--- config.mk ---
export PLATFORM = ihp-sg13g2
export DESIGN_NAME = intersection_phase_scheduler
export DESIGN_NICKNAME = d
export VERILOG_FILES = /design/src/rtl/intersection_phase_scheduler_pkg.sv /design/src/rtl/intersection_phase_scheduler_timer.sv /design/src/rtl/intersection_phase_scheduler.sv
export SDC_FILE = /design/constraint.sdc
export NUM_CORES = 1
export LEC_CHECK = 0
export BUFFER_PORTS_ARGS = -buffer_cell sg13g2_buf_4
export CORE_MARGIN = 20
export CORE_UTILIZATION = 45
export DETAILED_ROUTE_END_ITERATION = 8
export PLACE_DENSITY = 0.72
export REMOVE_ABC_BUFFERS = 1
export SYNTH_ARGS = -nofsm -noshare
export SYNTH_HDL_FRONTEND = slang
export SYNTH_SLANG_ARGS = --single-unit
--- constraint.sdc ---
create_clock -name clk -period 1.5 [get_ports clk]
set_input_delay 0.15 -clock clk [delete_from_list [all_inputs] [get_ports clk]]
set_output_delay 0.15 -clock clk [all_outputs]
set_load 0.01 [all_outputs]
--- src/rtl/intersection_phase_scheduler_pkg.sv ---
// Shared definitions for the intersection phase scheduler.
// Holds the phase encodings, the phase output width, the default phase
// durations, the lamp bundle type and the state-to-lamp decode function.
package intersection_phase_scheduler_pkg;

  localparam int PHASE_W             = 3;
  localparam int DEF_WIDTH_TIMER     = 4;
  localparam int DEF_GREEN_TIME      = 10;
  localparam int DEF_YELLOW_TIME     = 3;
  localparam int DEF_ALLRED_TIME     = 1;
  localparam int DEF_WALK_TIME       = 6;

  typedef enum logic [PHASE_W-1:0] {
    ST_ALL_RED   = 3'd0,
    ST_NS_GREEN  = 3'd1,
    ST_NS_YELLOW = 3'd2,
    ST_EW_GREEN  = 3'd3,
    ST_EW_YELLOW = 3'd4,
    ST_WALK      = 3'd5,
    ST_EMERG     = 3'd6
  } phase_e;

  typedef enum logic {
    DIR_NS = 1'b0,
    DIR_EW = 1'b1
  } dir_e;

  typedef struct packed {
    logic ns_green;
    logic ns_yellow;
    logic ns_red;
    logic ew_green;
    logic ew_yellow;
    logic ew_red;
    logic walk;
    logic emerg_active;
  } lamps_t;

  // Unknown encodings decode as all-red so a corrupted state never lights
  // a green while the FSM recovers.
  function automatic lamps_t decode_lamps(input phase_e st);
    lamps_t l;
    l = '0;
    case (st)
      ST_NS_GREEN:  begin l.ns_green  = 1'b1; l.ew_red = 1'b1; end
      ST_NS_YELLOW: begin l.ns_yellow = 1'b1; l.ew_red = 1'b1; end
      ST_EW_GREEN:  begin l.ew_green  = 1'b1; l.ns_red = 1'b1; end
      ST_EW_YELLOW: begin l.ew_yellow = 1'b1; l.ns_red = 1'b1; end
      ST_WALK:      begin l.ns_red = 1'b1; l.ew_red = 1'b1; l.walk = 1'b1; end
      ST_EMERG:     begin l.ns_red = 1'b1; l.ew_red = 1'b1; l.emerg_active = 1'b1; end
      default:      begin l.ns_red = 1'b1; l.ew_red = 1'b1; end
    endcase
    return l;
  endfunction

endpackage

--- src/rtl/intersection_phase_scheduler_timer.sv ---
// phase_timer: loadable down-counter that times one phase.
// Ports:
//   clk        - clock, rising edge
//   load       - reload the counter (wins over counting)
//   load_value - phase length in cycles, must be >= 1
//   done       - high on the last cycle of the phase
// The counter holds load_value on the entry cycle and counts down, so a
// phase of length N ends on the cycle the counter reads 1. There is no
// reset port: the owner asserts load during reset.
module phase_timer #(
  parameter int WIDTH_TIMER = 4
) (
  input  logic                   clk,
  input  logic                   load,
  input  logic [WIDTH_TIMER-1:0] load_value,
  output logic                   done
);

  logic [WIDTH_TIMER-1:0] count;

  always_ff @(posedge clk) begin
    if (load) begin
      count <= load_value;
    end else if (count != '0) begin
      count <= count - 1'b1;
    end
  end

  // Zero is treated as expired too, so a stalled counter can never hang a phase.
  assign done = (count == '0) || (count == WIDTH_TIMER'(1));

endmodule

--- src/rtl/intersection_phase_scheduler.sv ---
// intersection_phase_scheduler: two-way intersection controller with
// pedestrian walk phase and emergency preemption.
// Ports:
//   clk, rstn            - clock and synchronous active-low reset
//   ns_req, ew_req       - vehicle sensors (level)
//   ped_req              - pedestrian button (any-length pulse)
//   emerg_req            - emergency preempt (level)
//   ns_*/ew_* lamps      - one-hot per direction, registered
//   walk, emerg_active   - walk lamp and preempt indicator, registered
//   ped_pending          - latched pedestrian request
//   phase                - current state encoding
//
// state        | meaning
// ALL_RED   0  | clearance; picks next phase on expiry
// NS_GREEN  1  | NS go, extends while nothing else is waiting
// NS_YELLOW 2  | NS clearing
// EW_GREEN  3  | EW go, extends while nothing else is waiting
// EW_YELLOW 4  | EW clearing
// WALK      5  | pedestrian crossing, both directions red
// EMERG     6  | preempt, held while emerg_req is high
module intersection_phase_scheduler
  import intersection_phase_scheduler_pkg::*;
#(
  parameter int WIDTH_TIMER = DEF_WIDTH_TIMER,
  parameter int GREEN_TIME  = DEF_GREEN_TIME,
  parameter int YELLOW_TIME = DEF_YELLOW_TIME,
  parameter int ALLRED_TIME = DEF_ALLRED_TIME,
  parameter int WALK_TIME   = DEF_WALK_TIME
) (
  input  logic               clk,
  input  logic               rstn,
  input  logic               ns_req,
  input  logic               ew_req,
  input  logic               ped_req,
  input  logic               emerg_req,
  output logic               ns_green,
  output logic               ns_yellow,
  output logic               ns_red,
  output logic               ew_green,
  output logic               ew_yellow,
  output logic               ew_red,
  output logic               walk,
  output logic               emerg_active,
  output logic               ped_pending,
  output logic [PHASE_W-1:0] phase
);

  // A zero duration is promoted to one cycle.
  localparam logic [WIDTH_TIMER-1:0] GREEN_LD  =
    (GREEN_TIME  == 0) ? WIDTH_TIMER'(1) : WIDTH_TIMER'(GREEN_TIME);
  localparam logic [WIDTH_TIMER-1:0] YELLOW_LD =
    (YELLOW_TIME == 0) ? WIDTH_TIMER'(1) : WIDTH_TIMER'(YELLOW_TIME);
  localparam logic [WIDTH_TIMER-1:0] ALLRED_LD =
    (ALLRED_TIME == 0) ? WIDTH_TIMER'(1) : WIDTH_TIMER'(ALLRED_TIME);
  localparam logic [WIDTH_TIMER-1:0] WALK_LD   =
    (WALK_TIME   == 0) ? WIDTH_TIMER'(1) : WIDTH_TIMER'(WALK_TIME);

  phase_e                 state;
  phase_e                 state_next;
  dir_e                   last_served;
  lamps_t                 lamps;
  logic                   extend;
  logic                   timer_load;
  logic [WIDTH_TIMER-1:0] timer_value;
  logic                   timer_done;

  phase_timer #(.WIDTH_TIMER(WIDTH_TIMER)) u_timer (
    .clk        (clk),
    .load       (timer_load),
    .load_value (timer_value),
    .done       (timer_done)
  );

  always_comb begin
    state_next = state;
    extend     = 1'b0;
    case (state)
      ST_ALL_RED: begin
        if (timer_done) begin
          if (emerg_req) begin
            state_next = ST_EMERG;
          end else if (ped_pending) begin
            state_next = ST_WALK;
          end else if (last_served == DIR_EW) begin
            // NS was not served last: it wins unless only EW is asking.
            state_next = (!ns_req && ew_req) ? ST_EW_GREEN : ST_NS_GREEN;
          end else begin
            state_next = (!ew_req && ns_req) ? ST_NS_GREEN : ST_EW_GREEN;
          end
        end
      end
      ST_NS_GREEN: begin
        // Any emerg_req seen in green is a fresh rise: green is only
        // entered from ALL_RED with emerg_req low.
        if (emerg_req) begin
          state_next = ST_NS_YELLOW;
        end else if (timer_done) begin
          if (ew_req || ped_pending) state_next = ST_NS_YELLOW;
          else                       extend     = 1'b1;
        end
      end
      ST_EW_GREEN: begin
        if (emerg_req) begin
          state_next = ST_EW_YELLOW;
        end else if (timer_done) begin
          if (ns_req || ped_pending) state_next = ST_EW_YELLOW;
          else                       extend     = 1'b1;
        end
      end
      ST_NS_YELLOW, ST_EW_YELLOW, ST_WALK: begin
        if (timer_done) state_next = ST_ALL_RED;
      end
      ST_EMERG: begin
        if (!emerg_req) state_next = ST_ALL_RED;
      end
      default: state_next = ST_ALL_RED;
    endcase
  end

  always_comb begin
    timer_load  = !rstn || (state_next != state) || extend;
    timer_value = ALLRED_LD;
    if (rstn) begin
      case (state_next)
        ST_NS_GREEN, ST_EW_GREEN:   timer_value = GREEN_LD;
        ST_NS_YELLOW, ST_EW_YELLOW: timer_value = YELLOW_LD;
        ST_WALK:                    timer_value = WALK_LD;
        default:                    timer_value = ALLRED_LD;
      endcase
    end
  end

  always_ff @(posedge clk) begin
    if (!rstn) begin
      state       <= ST_ALL_RED;
      last_served <= DIR_EW;
      ped_pending <= 1'b0;
      lamps       <= decode_lamps(ST_ALL_RED);
    end else begin
      state <= state_next;
      lamps <= decode_lamps(state_next);
      if (state_next == ST_NS_GREEN && state != ST_NS_GREEN) last_served <= DIR_NS;
      if (state_next == ST_EW_GREEN && state != ST_EW_GREEN) last_served <= DIR_EW;
      // Entering WALK consumes the request; a press during WALK re-arms it.
      if (state_next == ST_WALK && state != ST_WALK) ped_pending <= 1'b0;
      else                                           ped_pending <= ped_pending | ped_req;
    end
  end

  assign ns_green     = lamps.ns_green;
  assign ns_yellow    = lamps.ns_yellow;
  assign ns_red       = lamps.ns_red;
  assign ew_green     = lamps.ew_green;
  assign ew_yellow    = lamps.ew_yellow;
  assign ew_red       = lamps.ew_red;
  assign walk         = lamps.walk;
  assign emerg_active = lamps.emerg_active;
  assign phase        = state;

endmodule

==> results of run 1 <==
[synthesized netlist by cell type]
cell type | count | area share
nor2_1 | 18 | 0.067
dfrbpq_1 | 17 | 0.43
o21ai_1 | 12 | 0.056
nor3_1 | 10 | 0.047
nand2_1 | 7 | 0.026
a221oi_1 | 6 | 0.045
inv_1 | 6 | 0.017
mux2_1 | 6 | 0.056
nand2b_1 | 5 | 0.023
nor2b_1 | 5 | 0.023
a21oi_1 | 4 | 0.019
buf_2 | 4 | 0.019
and3_1 | 3 | 0.020
nand3b_1 | 3 | 0.020
nand4_1 | 3 | 0.017
or2_1 | 3 | 0.014
or3_1 | 3 | 0.020
a21o_1 | 2 | 0.013
buf_1 | 2 | 0.0075
or4_1 | 2 | 0.015
and2_1 | 1 | 0.0047
and4_1 | 1 | 0.0075
buf_4 | 1 | 0.0075
nand2b_2 | 1 | 0.0075
nor3_2 | 1 | 0.0084
nor4_1 | 1 | 0.0056
tiehi | 1 | 0.0037
[state kept, by name, indices dropped and copies added (netlist names)]
register       count
ped_pending        1
emerg_active       1
u_timer.count      4
walk               1
ew_green           1
phase              3
ns_red             1
last_served        1
ew_yellow          1
ew_red             1
ns_green           1
ns_yellow          1
[through the flow]
step / power (W) / cell area [um2]
floorplan: 0.001615 / 1987
global placement: 0.001993 / 2344
detailed placement: 0.002004 / 2344
CTS: 0.002180 / 2406
global route: 0.002399 / 2440
finish: 0.002238 / 2440
[worst min path at each step]
stage                                   endpoint  cells past startpoint  slack, ns
after global placement    ped_pending$_SDFF_PP0_                      3       0.33
final                     ped_pending$_SDFF_PP0_                      3       0.13
after CTS                 ped_pending$_SDFF_PP0_                      3       0.13
after global routing      ped_pending$_SDFF_PP0_                      3       0.11
after floorplan                ew_red$_SDFF_PN1_                      1       0.22
after detailed placement  ped_pending$_SDFF_PP0_                      3       0.33
[metal layers]
layer	up-vias	GRT usage	part of all wire
Metal2	460	0.1343	0.57
Metal3	14	0.07769	0.41
Metal5	-	0	0
Metal4	0	0	0.016
Metal1	549	-	-
[repair_timing]
| action | CTS | global route |
|---|---|---|
| setup buffers | 0 | 3 |
| endpoints found under the setup margin | 0 | 7 |
| gates resized for setup | 0 | 4 |
[power by group through the flow]
| stage | logic (W) | registers, W | clock network [W] |
|---|---|---|---|
| 6_report | 0.00115 | 0.000909 | 0.000174 |
| 5_1_grt | 0.00128 | 0.000922 | 0.000198 |
| 4_1_cts | 0.00109 | 0.000907 | 0.000180 |
| 3_5_place_dp | 0.00109 | 0.000916 | 0 |
| 3_3_place_gp | 0.00108 | 0.000911 | 0 |
| 2_1_floorplan | 0.000674 | 0.000942 | 0 |
[cell type report]
cell class,instances,share of cell area
clock buffers,5,0.01859
inverters,6,0.01338
clock inverters,3,0.006691
repair buffers,35,0.1561
flip-flops and latches,17,0.3420
multi-input cells,97,0.4126
tie cells,17,0.05056
[worst register-to-register path: cells and delay by family, from the launching register on]
kind | cells | stage delay [ns]
DFF | 1 | 0.24
muxes | 1 | 0.15
and+or+nand+nor | 3 | 0.54
buffers and inverters | 1 | 0.13
AOI/OAI and AO/OA | 2 | 0.23
[kinds of logic (layout without fill, tap and decap cells)]
family,after synthesis,after routing,share of synthesized area
simple gates,67,67,0.3261
compound gates,24,24,0.1331
other cells,1,17,0.003749
buf+inv,13,49,0.05061
flops,17,17,0.4302
mux,6,6,0.05623
==> impl_summary.txt, run 1 <==
----------------------------------------------------
[Route]
  Via count ... between 1000 and 1500
  Detailed Route Iter0 Violations ... between 60 and 70
  Detailed-routed wire length on Metal3 ... ~1500 um
  Per-cell via count in the routed design ... about 5.7
  Average detailed-routed wire length per instance ... 20.16 um
  Amount of wire on Metal4 after detailed routing ... 59 um
  Routed WL ... 3629 um
  DRC violations left ... 0
  Number of detailed-route iterations in the first pass ... 4
  Routed Antenna Nets ... 0
  Metal2 wire length ... 2074 um

[STA]
  Final clock skew ... ~0.0045 ns
  Count of final setup violators ... 0
  RSZ-0062 raised after global routing ... no
  Final worst-path cycle share ... 0.9320
  Pins over their slew limit ... 0
  Slew at the pin with the worst max-slew slack ... between 0.2 and 0.3 ns
  Number of endpoints with negative hold slack in the final report ... 0
  Pins over their fanout limit ... 0
  Headroom to the max-slew limit ... 0.8945
  Peak clock frequency supported by timing ... 715.3 MHz
  Min Tclk post-route ... between 1 and 1.5 ns
  Worst setup slack after layout ... 0.1020 ns
  Sum of negative setup slack ... 0 ns
  Final Hold Slack ... approximately 0.13 ns

[Flow run]
  Maximum capacitance violations ... 0

[Power]
  Psw ... ~0.00077 W
  Total internal power ... between 0.001 and 0.0015 W
  Register share of total power ... 0.406
  Maximum vdd ir drop ... 6.153 mV
  Total power divided by cell area ... between 900 and 1000 nW/um2
  Leakage power summed over all cells ... ~110 nW
  Net switching fraction of the power ... 0.3425
  Share of total power in combinational logic ... 0.516
  Clk network pwr share ... 0.078

[Global routing]
  Number of antenna violations at the first check in global routing ... 0
  Overall Global Routing Usage ... 0.05110
  Number of global-route vias before repair ... approximately 1000
  Pin count of the biggest net entering global routing ... 9
  Remaining Overflow, GRT ... 0
  First-pass GRT wire length ... approximately 6200 um

[Floorplanning]
  Area enclosed by the die boundary ... approximately 11000 um2
  Die H ... roughly 110 um
  Cell row count ... 16
  I/O pin cnt ... 18
  Starting Density ... 0.4903
  Tap Cells ... 0
  Placeable core region ... a little under 4000 um2
  Die Width ... around 110 um

[Setup path]
  Endpoint of the worst setup timing path ... u_timer.count[2]$_DFFE_PP_
  Master of the slowest instance on the critical path ... dfrbpq_1
  Category of the critical setup timing path ... flop to flop
  Minimum setup slack among reg-to-reg paths ... 0.10 ns
  WP buf/inv ... 1
  CP Capture Type ... flop
  Worst reg2reg path depth ... 7
  R2r endpoint ... u_timer.count[2]$_DFFE_PP_
  Total number of cells along the worst setup path ... 7
  Signal arrival time at the worst endpoint ... approximately 1.5 ns
  Critical Path Most Common Cell ... a221oi_1
  Origin of the critical flop-to-flop path ... u_timer.count[2]$_DFFE_PP_
  Data required time at the worst endpoint ... ~1.6 ns
  Kind of start point of the critical path ... flop
  Max incr delay on CP ... 0.24 ns
  CP top delay family ... simple AND/OR/NAND/NOR gates
  Critical path origin ... u_timer.count[2]$_DFFE_PP_
  Worst-path maximum fanout ... 6
  CP cell instances ... or3_1 -> buf_2 -> a221oi_1 -> a221oi_1 -> nand4_1 -> nand2b_2 -> mux2_1

[Logic synthesis]
  Cell Area, Synth ... 1936 um2
  Count of unique library cells instantiated by Yosys ... 27
  Number of register bits inferred by synthesis ... 17
  Sequential area share after synthesis ... 0.4302
  Cells after Synth ... ~130
  Number of warning messages in the yosys log ... 1
  Synthesized area divided by synthesized cell count ... approximately 15 um2

[Status]
  Result of the run ... finished, final reports clean

[Hold path]
  Class of the tightest hold or removal check ... input port to flop
  Min-delay src ... rstn

[Cells and area]
  Number of diodes ... 0
  Share of final-layout standard cells stronger than drive strength 1 ... 0.1611
  Number of filler instances in the final layout ... 205
  Footprint of the multi-input gates ... slightly above 1000 um2
  Most used cells in the layout excluding fill and tap cells ... nor2_1, tiehi, buf_4, dfrbpq_1, buf_1
  Final Non-Filler Cells ... 180
  Number of nets in the layout ... between 150 and 200
  Area overhead of the layout relative to synthesis ... 26.05%
  Core utilization of the finished layout ... 0.6181
  Flip-flop and latch area ... 834.6 um2

[CTS]
  Clock transition at path regs ... around 0.06 ns
  Clock latency reported for the late side of the worst-skew pair ... ~0.18 ns
  Root Buffer ... buf_2
  Maximum clock insertion buffer count ... 2
  TritonCTS buffer count ... 5
  Number of clock sinks ... 17
  Clock H-tree levels ... 2
  Post-CTS Hold Fix Bufs ... 0
  TritonCTS clock tree ... done

[Place]
  Quantity of I/O buffers inserted on ports ... 17
  Placed insts ... between 150 and 200
  Final HPWL DP ... between 2000 and 3000 um
  Setup slack at placement ... 0.07271 ns
  Placer Congestion ... between 0.4 and 0.5

----------------------------------------------------
Note: power is estimated with default switching activity, not from simulation.
==> inputs of run 2 (changes only) <==
--- a/config.mk
+++ b/config.mk
@@ -7,9 +7,9 @@
 export LEC_CHECK = 0
 export BUFFER_PORTS_ARGS = -buffer_cell sg13g2_buf_4
 export CORE_MARGIN = 20
-export CORE_UTILIZATION = 45
+export CORE_UTILIZATION = 35
 export DETAILED_ROUTE_END_ITERATION = 8
-export PLACE_DENSITY = 0.72
+export PLACE_DENSITY = 0.6
 export REMOVE_ABC_BUFFERS = 1
 export SYNTH_ARGS = -nofsm -noshare
 export SYNTH_HDL_FRONTEND = slang
==> run 2 against run 1 <==
Effect of this change: count of clock-buffer cells in the layout did not move; critical path depth increased by 1; non-clock buffer count up 1; clock power up 39%; largest cell class unchanged; clock skew shrank 0.0012 ns; sequential power grew 1%; worst hold slack worse by 0.0090 ns; die area increased by 17%; final cell count rose by 0.56%; critical endpoint is now ew_red$_SDFF_PN1_.
==> impl_summary.txt, run 2 (same netlist as run 1, synthesis figures left out) <==
----------------------------------------------------
[Route]
  DRC violations left ... 0
  Detailed Route Iter0 Violations ... 97
  Routed Antenna Nets ... 0
  Average detailed-routed wire length per instance ... around 22 um
  Number of detailed-route iterations in the first pass ... 4
  Per-cell via count in the routed design ... 5.895
  Routed WL ... just under 4000 um
  Via count ... ~1100

[STA]
  Count of final setup violators ... 0
  Number of endpoints with negative hold slack in the final report ... 0
  Min Tclk post-route ... between 1 and 1.5 ns
  Worst setup slack after layout ... roughly 0.058 ns
  Final clock skew ... between 0.003 and 0.004 ns
  Slew at the pin with the worst max-slew slack ... 0.2508 ns
  Peak clock frequency supported by timing ... a little under 700 MHz
  Sum of negative setup slack ... 0 ns
  Headroom to the max-slew limit ... 0.9000
  Pins over their slew limit ... 0
  Pins over their fanout limit ... 0
  Final Hold Slack ... 0.1216 ns
  Final worst-path cycle share ... 0.9612

[Power]
  Maximum vdd ir drop ... about 4.7 mV
  Sum of internal, switching and leakage power ... 0.002308 W
  Total power divided by cell area ... 932.6 nW/um2
  Leakage power summed over all cells ... approximately 170 nW

[Setup path]
  CP cell instances ... or3_1 -> o21ai_1 -> a221oi_1 -> a221oi_1 -> buf_2 -> buf_1 -> and3_1 -> o21ai_1
  Max incr delay on CP ... 0.22 ns
  Category of the critical setup timing path ... flop to flop
  CP Capture Type ... flop
  Minimum setup slack among reg-to-reg paths ... slightly below 0.06 ns
  Worst-path maximum fanout ... 7
  Origin of the critical flop-to-flop path ... u_timer.count[2]$_DFFE_PP_
  Worst reg2reg path depth ... 8
  R2r endpoint ... ew_red$_SDFF_PN1_
  Data required time at the worst endpoint ... ~1.6 ns
  Kind of start point of the critical path ... flop
  Master of the slowest instance on the critical path ... dfrbpq_1
  Signal arrival time at the worst endpoint ... ~1.5 ns

[Hold path]
  Cell count of the worst hold path ... 2
  Class of the tightest hold or removal check ... input port to flop
  Min-delay src ... rstn
  Terminating pin of the worst hold path ... ew_red$_SDFF_PN1_

[Floorplanning]
  Starting Density ... 0.3849
  Die H ... ~110 um
  Area enclosed by the die boundary ... 13080 um2
  Cell row count ... 18
  I/O pin cnt ... 18
  Placeable core region ... 5030 um2
  Tap Cells ... 0
  Die Width ... roughly 110 um

[Place]
  Setup slack at placement ... between 0.04 and 0.05 ns
  Quantity of I/O buffers inserted on ports ... 17
  Placer Congestion ... 0.4889
  Final HPWL DP ... ~3100 um

[CTS]
  Number of clock sinks ... 17
  TritonCTS buffer count ... 5
  Clock latency reported for the late side of the worst-skew pair ... ~0.19 ns
  Clock H-tree levels ... 2
  Clock transition at path regs ... approximately 0.040 ns
  Maximum clock insertion buffer count ... 2
  Root Buffer ... buf_4
  TritonCTS clock tree ... done

[Global routing]
  Number of antenna violations at the first check in global routing ... 0
  First-pass GRT wire length ... ~6000 um
  Remaining Overflow, GRT ... 0
  Overall Global Routing Usage ... 0.04444
  Number of global-route vias before repair ... slightly above 1000
  Pin count of the biggest net entering global routing ... 9

[Cells and area]
  Share of final-layout standard cells stronger than drive strength 1 ... 0.1602
  Number of filler instances in the final layout ... approximately 300
  Core utilization of the finished layout ... 0.4921
  Most common library cell in the layout ignoring fill and taps ... buf_4
  Number of diodes ... 0
  Footprint of the multi-input gates ... slightly above 1000 um2
  Area overhead of the layout relative to synthesis ... 27.83%
  Flip-flop count of the largest register, all copies and words added ... 4
  Most flops, register ... u_timer.count
  Number of nets in the layout ... between 150 and 200
  Most used cells in the layout excluding fill and tap cells ... buf_4, nor2_1, dfrbpq_1, tiehi, buf_1
  Flip-flop and latch area ... 832.8 um2

[Status]
  Result of the run ... finished, final reports clean

[Flow run]
  Maximum capacitance violations ... 0

----------------------------------------------------
[run 2: cell types whose count changed in the layout (fill, tap and decap cells not counted), sizes merged]
| cell | change |
|---|---|
| buf | +1 |
[run 2: layout make-up]
class,instances,area share
clock buffers,5,0.02933
clock inverters,3,0.006598
inverters,6,0.01320
multi-input cells,97,0.4069
flip-flops and latches,17,0.3365
tie cells,17,0.04985
repair buffers,36,0.1576
[run 2: worst max-delay path by stage]
stage | from | end | slack [ns] | cells past startpoint
2_1_floorplan | u_timer.count[1]$_DFFE_PP_ | u_timer.count[1]$_DFFE_PP_ | -0.05 | 6
3_3_place_gp | u_timer.count[1]$_DFFE_PP_ | ew_red$_SDFF_PN1_ | 0.06 | 7
3_5_place_dp | u_timer.count[1]$_DFFE_PP_ | u_timer.count[2]$_DFFE_PP_ | 0.04 | 7
4_1_cts | u_timer.count[1]$_DFFE_PP_ | u_timer.count[2]$_DFFE_PP_ | 0.02 | 7
5_1_grt | u_timer.count[2]$_DFFE_PP_ | ew_red$_SDFF_PN1_ | -0.04 | 9
6_report | u_timer.count[2]$_DFFE_PP_ | ew_red$_SDFF_PN1_ | 0.06 | 8
[run 2: per-stage QoR]
stage               instance area, um2  cells
floorplan                         1987    137
global route                      2475    181
finish                            2475    181
CTS                               2433    177
global placement                  2344    169
detailed placement                2344    169
[run 2: power breakdown]
group | internal, W | switching (W)
Clock | 0.000128 | 0.000112
Sequential | 0.000828 | 0.0000917
Combinational | 0.000573 | 0.000574
[run 2: what timing repair did]
item                                    CTS  global route
endpoints found under the setup margin    0            13
gates resized for setup                   0             4
hold buffers                              0             0
setup buffers                             0             4
[run 2: per-layer routing]
metal	vias to the layer above	wire [um]	track usage
Metal5	-	0	0
Metal4	0	259	0.001868
Metal3	36	1657	0.06278
Metal2	477	2041	0.1207
Metal1	554	-	-
[run 2: critical path: cells and delay by family (launching register included)]
kind | cells | cell delay (ns)
buf+inv | 2 | 0.25
compound gates | 4 | 0.51
simple gates | 2 | 0.34
flops | 1 | 0.22
==> inputs of run 3 (changes only) <==
==> constraint.sdc (replaced) <==
create_clock -name clk -period 1.9 [get_ports clk]
set_input_delay 0.19 -clock clk [delete_from_list [all_inputs] [get_ports clk]]
set_output_delay 0.19 -clock clk [all_outputs]
set_load 0.01 [all_outputs]
==> run 3 against run 2 <==
Effect of this change: critical path depth shrank 1; combinational power fell by 30%; clock power down 22%; largest cell class unchanged.
==> impl_summary.txt, run 3 (same netlist as run 1, synthesis figures left out) <==
----------------------------------------------------
[Status]
  Result of the run ... finished, final reports clean

[Route]
  DRC violations left ... 0
  Metal2 wire length ... ~1900 um
  Highest routed metal layer ... Metal4
  Via count ... just under 1000
  Routed Antenna Nets ... 0
  Average detailed-routed wire length per instance ... roughly 22 um
  Routed WL ... approximately 3700 um
  Per-cell via count in the routed design ... just under 6
  Amount of wire on Metal4 after detailed routing ... about 140 um
  Detailed-routed wire length on Metal3 ... approximately 1600 um
  Number of detailed-route iterations in the first pass ... 4
  Detailed Route Iter0 Violations ... between 70 and 80

[CTS]
  Post-CTS Hold Fix Bufs ... 0
  TritonCTS clock tree ... done
  Maximum clock insertion buffer count ... 2
  Clock H-tree levels ... 2
  Root Buffer ... buf_4
  Number of gates resized after cts ... 0
  Clock transition at path regs ... roughly 0.04 ns
  Clock latency reported for the late side of the worst-skew pair ... ~0.19 ns
  Number of clock sinks ... 17
  TritonCTS buffer count ... 5
  Postcts setup bufs ... 0

[Cells and area]
  Area overhead of the layout relative to synthesis ... 22.21%
  Number of nets in the layout ... about 170
  Final design instance area without fill ... ~2400 um2
  Most used cells in the layout excluding fill and tap cells ... buf_4, nor2_1, dfrbpq_1, tiehi, o21ai_1
  Share of final-layout standard cells stronger than drive strength 1 ... 0.1429
  Number of diodes ... 0
  Flip-flop count of the largest register, all copies and words added ... 4
  Most flops, register ... u_timer.count
  Final Non-Filler Cells ... 168
  Most common library cell in the layout ignoring fill and taps ... buf_4

[STA]
  RSZ-0062 raised after global routing ... no
  Peak clock frequency supported by timing ... a little over 600 MHz
  Final worst-path cycle share ... 0.8521
  Min Tclk post-route ... 1.619 ns
  Final clock skew ... 0.003975 ns
  Sum of negative setup slack ... 0 ns
  Number of endpoints with negative hold slack in the final report ... 0
  Pins over their fanout limit ... 0
  Final Hold Slack ... about 0.16 ns
  Slew at the pin with the worst max-slew slack ... between 0.4 and 0.5 ns
  Headroom to the max-slew limit ... 0.8226
  Count of final setup violators ... 0
  Pins over their slew limit ... 0

[Floorplanning]
  Tap Cells ... 0
  Cell row count ... 18
  Area enclosed by the die boundary ... approximately 13000 um2
  Placeable core region ... just over 5000 um2
  Starting Density ... 0.3849
  Die Width ... about 110 um
  I/O pin cnt ... 18
  Die H ... approximately 110 um

[Setup path]
  CP Capture Type ... flop
  Signal arrival time at the worst endpoint ... 1.69 ns
  Worst-path maximum fanout ... 8
  Kind of start point of the critical path ... flop
  Data required time at the worst endpoint ... about 2.0 ns
  Category of the critical setup timing path ... flop to flop

[Global routing]
  Pin count of the biggest net entering global routing ... 9
  Number of antenna violations at the first check in global routing ... 0
  First-pass GRT wire length ... 5925 um
  Remaining Overflow, GRT ... 0
  Overall Global Routing Usage ... 0.04274
  Number of global-route vias before repair ... around 980

[Power]
  Sum of internal, switching and leakage power ... approximately 0.0017 W
  Total internal power ... 0.001144 W
  Leakage power summed over all cells ... approximately 180 nW
  Psw ... 0.0005807 W
  Share of total power in combinational logic ... 0.470
  Total power divided by cell area ... approximately 730 nW/um2
  Net switching fraction of the power ... 0.3366
  Register share of total power ... 0.422
  Maximum vdd ir drop ... 5.559 mV
  Clk network pwr share ... 0.108

[Place]
  Final HPWL DP ... around 2800 um
  Quantity of I/O buffers inserted on ports ... 17
  Placer Congestion ... 0.4935
  Placed insts ... between 150 and 200
  Instance area after placement ... between 2000 and 2500 um2

[Hold path]
  Class of the tightest hold or removal check ... input port to flop

[Flow run]
  Maximum capacitance violations ... 0

----------------------------------------------------
run 3: cell type report:
type	instances	area, um2
clock buffer	5	72.58
clock inverter	3	16.33
fill	317	2664
inverter	6	32.66
multi-input combinational	97	997.9
sequential	17	832.8
tie	17	123.4
timing repair buffer	23	290.3
run 3: path summary, 6_finish.rpt:
check	from	to	depth (start not counted)	slack, ns
setup / recovery	u_timer.count[1]$_DFFE_PP_	ped_pending$_SDFF_PP0_	7	0.28
hold / removal	rstn	ew_red$_SDFF_PN1_	2	0.16
setup reg to reg	u_timer.count[1]$_DFFE_PP_	ped_pending$_SDFF_PP0_	7	0.28
hold reg to reg	last_served$_SDFFE_PP1P_	last_served$_SDFFE_PP1P_	3	0.40
run 3: per-layer routing:
metal / GRT usage / vias up
Metal1: - / 531
Metal2: 0.1102 / 435
Metal3: 0.06363 / 23
Metal4: 0.003362 / 0
Metal5: 0 / -
run 3: metrics by stage:
stage          setup WS [ns]  utilization
6_report              0.2811       0.4704
5_1_grt               0.1201       0.4704
4_1_cts               0.2698       0.4704
3_5_place_dp          0.2764       0.4527
3_3_place_gp          0.3552       0.4527
2_1_floorplan         0.3478            -
run 3: worst max-delay path: stages, from the launching register on:
cell	delay (ns)
dfrbpq_1	0.25
or3_1	0.15
buf_1	0.16
o21ai_1	0.14
a221oi_1	0.41
buf_1	0.20
nand4_1	0.10
nor2b_1	0.09
run 3: power groups by stage:
| stage | combinational, W | clock, W | sequential [W] |
|---|---|---|---|
| after floorplan | 0.000532 | 0 | 0.000744 |
| after global placement | 0.000804 | 0 | 0.000727 |
| after detailed placement | 0.000813 | 0 | 0.000731 |
| after CTS | 0.000813 | 0.000194 | 0.000726 |
| after global routing | 0.000892 | 0.000208 | 0.000741 |
| final | 0.000810 | 0.000187 | 0.000728 |
